--- src/rtl/cmp_pkg.sv ---
// Shared constants for the bit-serial magnitude comparator.
// State encoding and default operand width.
package cmp_pkg;

  localparam int WIDTH_DEF = 4;

  typedef enum logic {
    ST_IDLE = 1'b0,
    ST_SCAN = 1'b1
  } state_e;

endpackage

--- src/rtl/bit_cmp_cell.sv ---
// Single-bit magnitude compare cell.
// gt means bi > ai, lt means bi < ai.
module bit_cmp_cell (
  input  logic ai,
  input  logic bi,
  output logic gt,
  output logic lt,
  output logic eq
);

  assign gt = bi & ~ai;
  assign lt = ~bi & ai;
  assign eq = ai ~^ bi;

endmodule

--- src/rtl/serial_comparator.sv ---
// MSB-first bit-serial magnitude comparator with start/done handshake.
// Stops at the first differing bit; results held until the next start.
module serial_comparator
  import cmp_pkg::*;
#(
  parameter int WIDTH = WIDTH_DEF,
  parameter int CW    = $clog2(WIDTH)
) (
  input  logic          clk,
  input  logic          rst_n,
  input  logic          start,
  input  logic [WIDTH-1:0] a,
  input  logic [WIDTH-1:0] b,
  output logic          busy,
  output logic          done,
  output logic          x,
  output logic          y,
  output logic          z,
  output logic [CW:0]   cycles
);

  localparam logic [CW-1:0] IDX_MAX = CW'(WIDTH - 1);
  localparam logic [CW-1:0] IDX_ONE = CW'(1);
  localparam logic [CW:0]   CYC_ONE = (CW + 1)'(1);

  state_e           state_q, state_d;
  logic [WIDTH-1:0] sa_q, sa_d;
  logic [WIDTH-1:0] sb_q, sb_d;
  logic [CW-1:0]    idx_q, idx_d;
  logic [CW:0]      cycles_q, cycles_d;
  logic             busy_q, busy_d;
  logic             done_q, done_d;
  logic             x_q, x_d;
  logic             y_q, y_d;
  logic             z_q, z_d;

  logic gt, lt, eq;

  bit_cmp_cell u_msb (
    .ai (sa_q[WIDTH-1]),
    .bi (sb_q[WIDTH-1]),
    .gt (gt),
    .lt (lt),
    .eq (eq)
  );

  always_comb begin
    state_d  = state_q;
    sa_d     = sa_q;
    sb_d     = sb_q;
    idx_d    = idx_q;
    cycles_d = cycles_q;
    busy_d   = busy_q;
    done_d   = 1'b0;
    x_d      = x_q;
    y_d      = y_q;
    z_d      = z_q;
    unique case (state_q)
      ST_IDLE: begin
        if (start) begin
          sa_d     = a;
          sb_d     = b;
          idx_d    = IDX_MAX;
          cycles_d = '0;
          x_d      = 1'b0;
          y_d      = 1'b0;
          z_d      = 1'b0;
          busy_d   = 1'b1;
          state_d  = ST_SCAN;
        end
      end
      ST_SCAN: begin
        cycles_d = cycles_q + CYC_ONE;
        unique case (1'b1)
          gt: begin
            x_d     = 1'b1;
            done_d  = 1'b1;
            busy_d  = 1'b0;
            state_d = ST_IDLE;
          end
          lt: begin
            y_d     = 1'b1;
            done_d  = 1'b1;
            busy_d  = 1'b0;
            state_d = ST_IDLE;
          end
          (eq && idx_q == '0): begin
            z_d     = 1'b1;
            done_d  = 1'b1;
            busy_d  = 1'b0;
            state_d = ST_IDLE;
          end
          default: begin
            sa_d  = {sa_q[WIDTH-2:0], 1'b0};
            sb_d  = {sb_q[WIDTH-2:0], 1'b0};
            idx_d = idx_q - IDX_ONE;
          end
        endcase
      end
    endcase
  end

  always_ff @(posedge clk or negedge rst_n) begin
    if (!rst_n) begin
      state_q  <= ST_IDLE;
      sa_q     <= '0;
      sb_q     <= '0;
      idx_q    <= '0;
      cycles_q <= '0;
      busy_q   <= 1'b0;
      done_q   <= 1'b0;
      x_q      <= 1'b0;
      y_q      <= 1'b0;
      z_q      <= 1'b0;
    end else begin
      state_q  <= state_d;
      sa_q     <= sa_d;
      sb_q     <= sb_d;
      idx_q    <= idx_d;
      cycles_q <= cycles_d;
      busy_q   <= busy_d;
      done_q   <= done_d;
      x_q      <= x_d;
      y_q      <= y_d;
      z_q      <= z_d;
    end
  end

  assign busy   = busy_q;
  assign done   = done_q;
  assign x      = x_q;
  assign y      = y_q;
  assign z      = z_q;
  assign cycles = cycles_q;

endmodule

--- config.mk ---
export PLATFORM = ihp-sg13g2
export DESIGN_NAME = serial_comparator
export DESIGN_NICKNAME = d
export VERILOG_FILES = /design/src/rtl/cmp_pkg.sv /design/src/rtl/bit_cmp_cell.sv /design/src/rtl/serial_comparator.sv
export SDC_FILE = /design/constraint.sdc
export NUM_CORES = 1
export LEC_CHECK = 0
export BUFFER_PORTS_ARGS = -buffer_cell sg13g2_buf_4
export CAP_MARGIN = 30
export CORE_MARGIN = 24
export CORE_UTILIZATION = 30
export CTS_BUF_LIST = sg13g2_buf_16
export DETAILED_ROUTE_END_ITERATION = 16
export MAX_ROUTING_LAYER = Metal4
export SLEW_MARGIN = 20
export SYNTH_ARGS = -nofsm -noshare
export SYNTH_HDL_FRONTEND = slang
export SYNTH_SLANG_ARGS = --single-unit
--- constraint.sdc ---
create_clock -name clk -period 0.91 [get_ports clk]
set_input_delay 0.1365 -clock clk [delete_from_list [all_inputs] [get_ports clk]]
set_output_delay 0.1365 -clock clk [all_outputs]
set_load 0.005 [all_outputs]
## After elaboration in Yosys (flattened, before gate mapping)

Cells that the tools add are included.

- Reduce and logical (&&, ||, !) cells: 8
- Eq/ne operators: 6
- Bitwise gates (word level): 6
- Muxes and demuxes: 26
- $add $sub $neg: 2

Operators by type and width:

| cell | count |
|---|---|
| 4-bit two-way mux | 4 |
| 4-bit case mux with 2 select lines | 2 |
| 1-bit two-way mux | 10 |
| 1-bit case mux with 2 select lines | 5 |
| 2-bit AND reduction | 5 |
| 2-bit by 1-bit inequality test with 1-bit output (second input constant) | 3 |
| 2-bit inequality test (second input constant) | 3 |
| 3-bit case mux with 2 select lines | 1 |
| 2-bit two-way mux | 2 |
| 2-bit case mux with 2 select lines | 1 |
| 3-bit by 1-bit adder with 3-bit output (second input constant) | 1 |
| 3-bit two-way mux | 1 |
| 1-bit NOT | 3 |
| 3-bit OR reduction | 1 |
| 1-bit AND | 2 |
| 2-bit logical NOT | 1 |
| 2-bit by 1-bit subtractor with 2-bit output (second input constant) | 1 |
| 1-bit logical AND | 1 |
| 1-bit XNOR | 1 |

- Input bits: 11
- Register bits: 19
- Word-level logic and storage cells: 58
- Output and inout port bits: 8

## Longest topological paths before layout

Gate-level depths: netlist of run 1.

- Word-level depth: 5
- Depth in mapped cells: 5
- Mapped depth without buffers: 3

## Hierarchy

A second synthesis of run 1 with hierarchy kept.

- Cell total of the unflattened synthesis: 103
- Area, all modules: 1772.4 um2

By module, submodules not included:

| module | cells each | seq. area each (um2) | times used | area each (um2) |
|---|---|---|---|---|
| serial_comparator | 100 | 930.8 | 1 | 1739.7 |
| bit_cmp_cell | 3 | 0.0 | 1 | 32.7 |

## Least setup slack after synthesis of run 1

No wires, ideal clock.

- Kind: flip-flop to flip-flop
- From: reg sa_q[3]
- To: reg sa_q[1]
- Period minus slack after synthesis: 822 ps
- Buffers on the path: 1
- Required time: 773 ps
- Stages on the path, launching flop included: 5
- Arrival time: 684 ps
- Library setup time: 137 ps
- Slack: 88 ps
- Path through: dfrbpq_1 > xor2_1 > or2_1 > buf_4 > a221oi_1

- Word-level cells in the longest chain between the ends: 5
- Elaborated cells on any way between the ends: 8
- Classes of those cells: eq/ne: 1; bitwise: 4; reduce/logical: 3

Ends and longest elaborated chain:

| what | RTL line | RTL |
|---|---|---|
| from (decl) | serial_comparator.sv:27 | `logic [WIDTH-1:0] sa_q, sa_d;` |
| from (signal assigned) | serial_comparator.sv:106 | `sa_q <= '0;` |
| from (signal assigned) | serial_comparator.sv:117 | `sa_q <= sa_d;` |
| 1-bit XNOR / 1-bit NOT (equally long branches) | bit_cmp_cell.sv:13, bit_cmp_cell.sv:11 |  |
| 1-bit logical AND / 1-bit AND (equally long branches) | serial_comparator.sv:87, bit_cmp_cell.sv:11 |  |
| 3-bit OR reduction (no line) (*) | n/a |  |
| 2-bit inequality test (no line) (*) | n/a |  |
| 2-bit AND reduction (no line) (*) | n/a |  |

Every way passes the cells marked *; elsewhere a longest branch is shown, timed or not.
A chain may end at the register's enable or synchronous reset.

## Worst setup path in the final report of run 1

- From: reg sb_q[3]
- To: reg sa_q[3]

- Word-level cells in the longest chain between the ends: 5
- Elaborated cells on any way between the ends: 8
- Classes of those cells: eq/ne: 1; bitwise: 4; reduce/logical: 3

Ends and longest elaborated chain:

| what | RTL line | RTL |
|---|---|---|
| from (decl) | serial_comparator.sv:28 | `logic [WIDTH-1:0] sb_q, sb_d;` |
| from (signal assigned) | serial_comparator.sv:107 | `sb_q <= '0;` |
| from (signal assigned) | serial_comparator.sv:118 | `sb_q <= sb_d;` |
| 1-bit XNOR / 1-bit NOT (equally long branches) | bit_cmp_cell.sv:13, bit_cmp_cell.sv:12 |  |
| 1-bit logical AND / 1-bit AND (equally long branches) | serial_comparator.sv:87, bit_cmp_cell.sv:12 |  |
| 3-bit OR reduction (no line) (*) | n/a |  |
| 2-bit inequality test (no line) (*) | n/a |  |
| 2-bit AND reduction (no line) (*) | n/a |  |

Marked as above.

==> results.md, run 1 <==
* Max clock buf depth at 2
* Hold buffer count at CTS at 0
* Area Growth Syn to Fin at 34.6%
* Inserted Clock Buffers at 5
* Clock sink count at 19
* Crit-path slowest cell: or2_2
* Initial antenna violation count at 0
* Metal2 WL at 1490 um
* DRC violations left at 0
* Share of the synthesized area in the top cell type at 58.0%
* Metal3 wire len at 1350 um
* Mapped Cells at 93
* Worst slack, placed at 0.0375 ns
* Leakage dissipation at 189 nW
* Post-route minimum period at 0.844 ns
* GR Overflow Total at 0
* CP Launch Type: register
* Drt wl/cell at 22.9 um
* Worst Hold Class: in2reg
* Clk_skew at 0.00107 ns
* Slew @ Worst Pin at 0.194 ns
* CP Data Required Time at 0.89 ns
* CP Capture Type: register
* Worst path cell trace: xor2_1 > or2_2 > a221oi_1
* #FFs+latches synth at 19
* Unrepaired setup endpoints after global routing: no
* Site row count at 18
* Die ar. at 14,700 um^2
* Die width at 121 um
* Fmax at 1180 MHz
* Worst-Skew Late Latency at 0.13 ns
* Period utilization at 92.7%
* Peak supply drop at 11.1 mV
* I/O pin total at 19
* CTS root buf: buf_16
* Distinct cell type count after synthesis at 20
* Power per Cell Area at 1780 nW/um^2
* Clk pin slew, worst setup/hold paths at 0.02 ns
* Max-cap violations at 0
* Syn_area_per_cell at 17.2 um^2
* Fraction of layout cells with a size suffix above 1 at 22.8%
* First-pass GRT wire length at 4770 um
* Vias per std cell at 5.62
* Metal4 WL at 64 um
* WL final at 2910 um
* Die Ht at 121 um
* Drt first pass iters at 4
* Via count at 714
* Setup tns final at 0 ns
* Hold Worst Slack at 0.172 ns
* Cell accounting for the most synthesized area: dfrbpq_1
* Routed Antenna Nets at 0
* Max-fanout violation count at 0
* TritonCTS clock tree: built
* Largest cells by area after synthesis: dfrbpq_1, nor2_1, a221oi_1, o21ai_1, nand2_1
* Max-slew violation count at 0
* Port Buffer Count at 18
* Nets at 139
* CTS H-tree lvls at 2
* Worst setup path class: reg2reg
* Final Hold Fails at 0
* Seq/Total Area, Yosys at 58.0%
* Initial core utilization at 32.3%
* Number of global-route vias before repair at 769
* Total Routing Usage GR at 4.28%
* Final setup fails at 0
* HPWL after DPL at 2280 um
* Status: completed
* Reg2Reg Depth at 3
* Post-synthesis cell area at 1600 um^2
* Placer Congestion at 0.576
* Detailed Route Iter0 Violations at 51
* Worst path arrival time at 0.83 ns
* CP Max Fanout at 7
* CP max stage delay at 0.21 ns
* # diodes at 0
* Util after Layout at 43.5%
* Syn_nets at 104
* Tap Cells at 0
* Yosys warning total at 1
* Core footprint at 4960 um^2
* Final setup margin at 0.0660 ns
* Rel. slew slack at 92.3%
* Largest net degree at the start of global routing at 9
* Hold Path Cell Cnt at 3
* Total chip power at 3.85 mW
-- cell usage after synthesis --
cell type  number
nor2_1         23
dfrbpq_1       19
buf_4           2
nand2_1         7
nand2b_1        1
o21ai_1         9
nor2b_1         1
a21o_1          2
nor2_2          1
xnor2_1         1
a221oi_1        6
nand3_1         3
inv_2           1
or2_1           2
or3_2           1
xor2_1          2
buf_2           1
a21oi_1         5
inv_1           5
a22oi_1         1
-- area by class of cell --
cell class                 count  area, um^2
timing repair buffer          31         357
clock inverter                 1        5.44
multi-input combinational     65         602
fill                         313        2810
sequential                    19         933
clock buffer                   5         227
inverter                       6        34.5
-- logic make-up (layout without fill, tap and decap cells) --
family / count (synthesis) / after routing / share of synthesized area, %
flops: 19 / 19 / 58.0
compound gates: 23 / 23 / 15.6
xor+xnor: 3 / 3 / 2.71
simple gates: 39 / 39 / 19.1
buf+inv: 9 / 43 / 4.52
-- critical path, delay by kind of cell (launching register included) --
family / cells / cell delay (ns)
and+or+nand+nor: 1 / 0.21
DFF: 1 / 0.18
AOI/OAI and AO/OA: 1 / 0.16
xor gates and xnor gates: 1 / 0.14
-- placed cells by master, fill, tap and decap left out --
cell	Yosys	final
a21o_1	2	2
a21oi_1	5	5
a221oi_1	6	6
a22oi_1	1	1
buf_1	0	12
buf_16	0	5
buf_2	1	1
buf_4	2	18
dfrbpq_1	19	18
dfrbpq_2	0	1
inv_1	5	6
inv_2	1	1
nand2_1	7	7
nand2b_1	1	1
nand3_1	3	3
nor2_1	23	23
nor2_2	1	1
nor2b_1	1	1
o21ai_1	9	9
or2_1	2	1
or2_2	0	1
or3_2	1	1
xnor2_1	1	1
xor2_1	2	2
-- stage by stage --
| stage | instance area (um^2) | std cells |
|---|---|---|
| after CTS | 2130 | 124 |
| after global placement | 1900 | 118 |
| final | 2160 | 127 |
| after floorplan | 1600 | 93 |
| after detailed placement | 1900 | 118 |
| after global routing | 2160 | 127 |
-- registers in the layout, indices dropped and copies added, names as in the netlist --
name	flops
y	1
state_q	1
done	1
x	1
z	1
sb_q	4
cycles	3
sa_q	4
idx_q	2
busy	1
-- final timing paths --
check                      slack, ns   endpoint    start
min                             0.17    sb_q[0]     b[0]
max                             0.07    sa_q[3]  sb_q[3]
min in group asynchronous       0.20  cycles[2]    rst_n
min reg2reg                     0.29          z        z
max reg2reg                     0.07    sa_q[3]  sb_q[3]
max in group asynchronous       0.45          y    rst_n
-- power breakdown --
part	switching [mW]	total, mW	internal [mW]
clock network	0.268	1.07	0.801
registers	0.166	1.80	1.64
logic	0.496	0.979	0.483
total	0.930	3.85	2.92
-- what timing repair did --
item / CTS / global route
setup buffers: 0 / 3
setup endpoints to repair: 0 / 6
resized for setup: 0 / 2
hold endpoints to repair: 0 / 0
-- routing by layer --
layer / part of all wire [%] / GRT usage, % / vias to the layer above
Metal3: 46 / 5.08 / 11
Metal2: 51 / 7.50 / 303
Metal4: 2.2 / 0 / 0
Metal5: 0 / - / -
Metal1: - / - / 400
Power figures use the tool's default switching activity.
==> inputs of run 2 (changes only) <==
--- a/config.mk
+++ b/config.mk
@@ -5,6 +5,7 @@
 export SDC_FILE = /design/constraint.sdc
 export NUM_CORES = 1
 export LEC_CHECK = 0
+export ABC_AREA = 1
 export BUFFER_PORTS_ARGS = -buffer_cell sg13g2_buf_4
 export CAP_MARGIN = 30
 export CORE_MARGIN = 24
==> results.md, run 2 <==
* #FFs+latches synth at 19 (unchanged)
* Fill cells at 338 (+8.0%)
* Critical Path Source: sa_q[3]
* First-pass GRT wire length at 4850 um (+1.7%)
* Dominant synthesized flop cell: dfrbpq_1
* Crit-path slowest cell: dfrbpq_2
* Dpl cells at 142 (+20%)
* Clk pwr share at 26.0% (-1.8 points)
* Critical Path Most Common Cell: nand2_2
* Rel. slew slack at 94.1% (+1.8 points)
* Fraction of layout cells with a size suffix above 1 at 29.3% (+6.5 points)
* Core footprint at 5410 um^2 (+9.0%)
* Seq/Total Area, Yosys at 54.5% (-3.5 points)
* Status: completed
* Commonest non-fill, non-tap cells in the layout: nand2_1, buf_4, inv_1, dfrbpq_1, o21ai_1
* Metal2 WL at 1740 um (+17%)
* Reg2Reg Depth at 8 (+5)
* Drt first pass iters at 4 (unchanged)
* Area Growth Syn to Fin at 34.8%
* WL final at 3190 um (+9.8%)
* Int Pwr at 3.07 mW (+4.9%)
* HPWL after DPL at 2420 um (+6.0%)
* Die Ht at 123 um (+1.9%)
* Post-synth top cells: nand2_1, dfrbpq_1, inv_1
* Worst path arrival time at 0.89 ns (+0.06 ns)
* Power per Cell Area at 1810 nW/um^2 (+1.6%)
* Mapped Cells at 115 (+24%)
* Post-route cell area at 2300 um^2 (+6.6%)
* Slew @ Worst Pin at 0.149 ns (-0.0450 ns)
* Peak supply drop at 14.2 mV (+28%)
* Max clock buf depth at 2 (unchanged)
* Setup tns final at 0 ns (unchanged)
* Leakage dissipation at 211 nW (+12%)
* Max-cap violations at 0 (unchanged)
* Max-fanout violation count at 0 (unchanged)
* CP Capture Type: register
* CTS H-tree lvls at 2 (unchanged)
* Max-slew violation count at 0 (unchanged)
* CP Max Fanout at 5 (-2)
* Syn_area_per_cell at 14.8 um^2 (-14%)
* Placer Congestion at 0.581 (+0.83%)
* Tap Cells at 0 (unchanged)
* Worst setup path class: reg2reg
* Inserted Clock Buffers at 5 (unchanged)
* Period utilization at 96.1% (+3.4 points)
* Detailed Route Iter0 Violations at 36 (-29%)
* Site row count at 19 (+1)
* Worst path cell trace: inv_2 > nand2_2 > nand2_2 > nand2_2 > nand3_1 > buf_2 > nand2_1 > nand2_1
* Syn_nets at 126 (+21%)
* Worst Hold Class: in2reg
* I/O pin total at 19 (unchanged)
* Switching Fraction at 26.5% (+2.4 points)
* Routed Antenna Nets at 0 (unchanged)
* Cell accounting for the most synthesized area: dfrbpq_1
* Final non-filler cell total at 150 (+18%)
* Die width at 123 um (+1.9%)
* Total chip power at 4.17 mW (+8.3%)
* Clk_skew at 0.00237 ns (+0.00130 ns)
* Placed inst area at 2010 um^2 (+5.5%)
* Largest net degree at the start of global routing at 9 (unchanged)
* Die ar. at 15,200 um^2 (+3.9%)
* Initial core utilization at 31.5% (-0.76 points)
* Final Hold Fails at 0 (unchanged)
* Yosys warning total at 1 (unchanged)
* Cell family with most CP delay: simple AND/OR/NAND/NOR gates
* CP max stage delay at 0.20 ns (about the same)
* Port Buffer Count at 18 (unchanged)
* Number of global-route vias before repair at 832 (+8.2%)
* Hold Startpoint: b[0]
* Net Switching at 1.11 mW (+19%)
* R2R Path End: sb_q[3]
* Most numerous cell in the Yosys netlist: nand2_1
* FF/Latch Area at 936 um^2 (+0.39%)
* Seq pwr share at 45.2% (-1.6 points)
* Nets at 162 (+17%)
* Metal4 WL at 62 um (-3.1%)
* Post-route minimum period at 0.875 ns (+0.0308 ns)
* # diodes at 0 (unchanged)
* Drt wl/cell at 21.3 um (-7.0%)
* Total Routing Usage GR at 4.11% (-0.17 points)
* Buf/Inv on CP at 2 (+2)
* Distinct cell type count after synthesis at 17 (-15%)
* Post-synthesis cell area at 1710 um^2 (+6.4%)
* Most common cell after layout, fill and taps aside: nand2_1
* Via count at 828 (+16%)
* Final setup fails at 0 (unchanged)
* Reg2reg start: sa_q[3]
* CTS root buf: buf_16
* Comb pwr share at 28.8% (+3.4 points)
* Unrepaired setup endpoints after global routing: yes
* CP Data Required Time at 0.93 ns (+0.04 ns)
* Metal3 wire len at 1390 um (+2.7%)
* Initial antenna violation count at 0 (unchanged)
* Vias per std cell at 5.52 (-1.8%)
* TritonCTS clock tree: built
* Largest cells by area after synthesis: dfrbpq_1, nand2_1, o21ai_1, inv_1, nand4_1
* Hold Path Cell Cnt at 3 (unchanged)
* Clock sink count at 19 (unchanged)
* Hold Path End: sb_q[0]
* Worst-Skew Late Latency at 0.13 ns (about the same)
* GR Overflow Total at 0 (unchanged)
* Fmax at 1140 MHz (-3.5%)
* Hold Worst Slack at 0.174 ns (+0.00150 ns)
* Clk pin slew, worst setup/hold paths at 0.02 ns (about the same)
* DRC violations left at 0 (unchanged)
* Flop2flop setup slack at 0.04 ns (-0.03 ns)
* CP Launch Type: register
* Share of the synthesized area in the top cell type at 54.5% (-3.5 points)
* Multi-input logic area at 635 um^2 (+5.4%)
## run 2: cell types whose count changed after synthesis, sizes merged, moves of 3 or more
| cell | change |
|---|---|
| nand2 | +31 |
| inv | +13 |
| nand3 | +4 |
| nand4 | +6 |
| o21ai | +3 |
| a221oi | -6 |
| nor2 | -21 |
## run 2: final cells by class
class / count / share of cell area [%]
Inverter: 19 / 4.97
Multi-Input combinational cell: 73 / 27.6
Sequential cell: 19 / 40.7
Clock buffer: 5 / 9.86
Timing Repair Buffer: 33 / 16.6
Clock inverter: 1 / 0.237
## run 2: worst max path at each step
stage               cells past startpoint  endpoint  slack (ns)
detailed placement                      8   sa_q[2]      -0.008
finish                                  8   sb_q[3]        0.04
global placement                        5   sb_q[2]        0.05
CTS                                     8   sb_q[1]       0.009
global route                            8   sa_q[3]       -0.02
floorplan                               7   sa_q[1]        0.09
## run 2: logic make-up (layout without fill, tap and decap cells)
kind of cell           after synthesis  in the layout  share of synthesized area [%]
AND/OR/NAND/NOR                     58             58                           27.7
buffers and inverters               23             58                           9.78
flip-flops                          19             19                           54.5
AO/OA/AOI/OAI                       15             15                           7.97
## run 2: power groups by stage
| stage | Combinational (mW) | Sequential, mW | Clock [mW] |
|---|---|---|---|
| 3_5_place_dp | 1.11 | 1.86 | 0 |
| 4_1_cts | 1.13 | 1.86 | 1.10 |
| 2_1_floorplan | 0.741 | 1.82 | 0 |
| 6_report | 1.20 | 1.88 | 1.08 |
| 5_1_grt | 1.36 | 1.92 | 1.14 |
| 3_3_place_gp | 1.09 | 1.86 | 0 |
## run 2: through the flow
step	utilization [%]	setup slack, ns
6_report	42.5	0.0353
5_1_grt	42.5	-0.0244
4_1_cts	41.4	0.00870
3_5_place_dp	37.1	-0.00769
3_3_place_gp	37.1	0.0535
2_1_floorplan	-	0.0898
## run 2: routing by layer
layer	part of all wire, %	vias up	track usage, %
Metal1	-	449	-
Metal2	55	363	7.22
Metal3	43	16	4.87
Metal4	1.9	0	0
Metal5	0	-	-
## run 2: worst register-to-register path, stage delays in order, from the launching register on
cell and delay (ns):
dfrbpq_2 0.20, inv_2 0.04, nand2_2 0.04, nand2_2 0.05, nand2_2 0.05, nand3_1 0.15
buf_2 0.15, nand2_1 0.04, nand2_1 0.04
## run 2: what timing repair did
item                       CTS  global route
hold endpoints to repair     0             0
pin swaps                    0             3
hold buffers                 0             0
gates cloned                 0             0
setup endpoints to repair    3            12
setup buffers                0             3
gates resized for setup      1            16
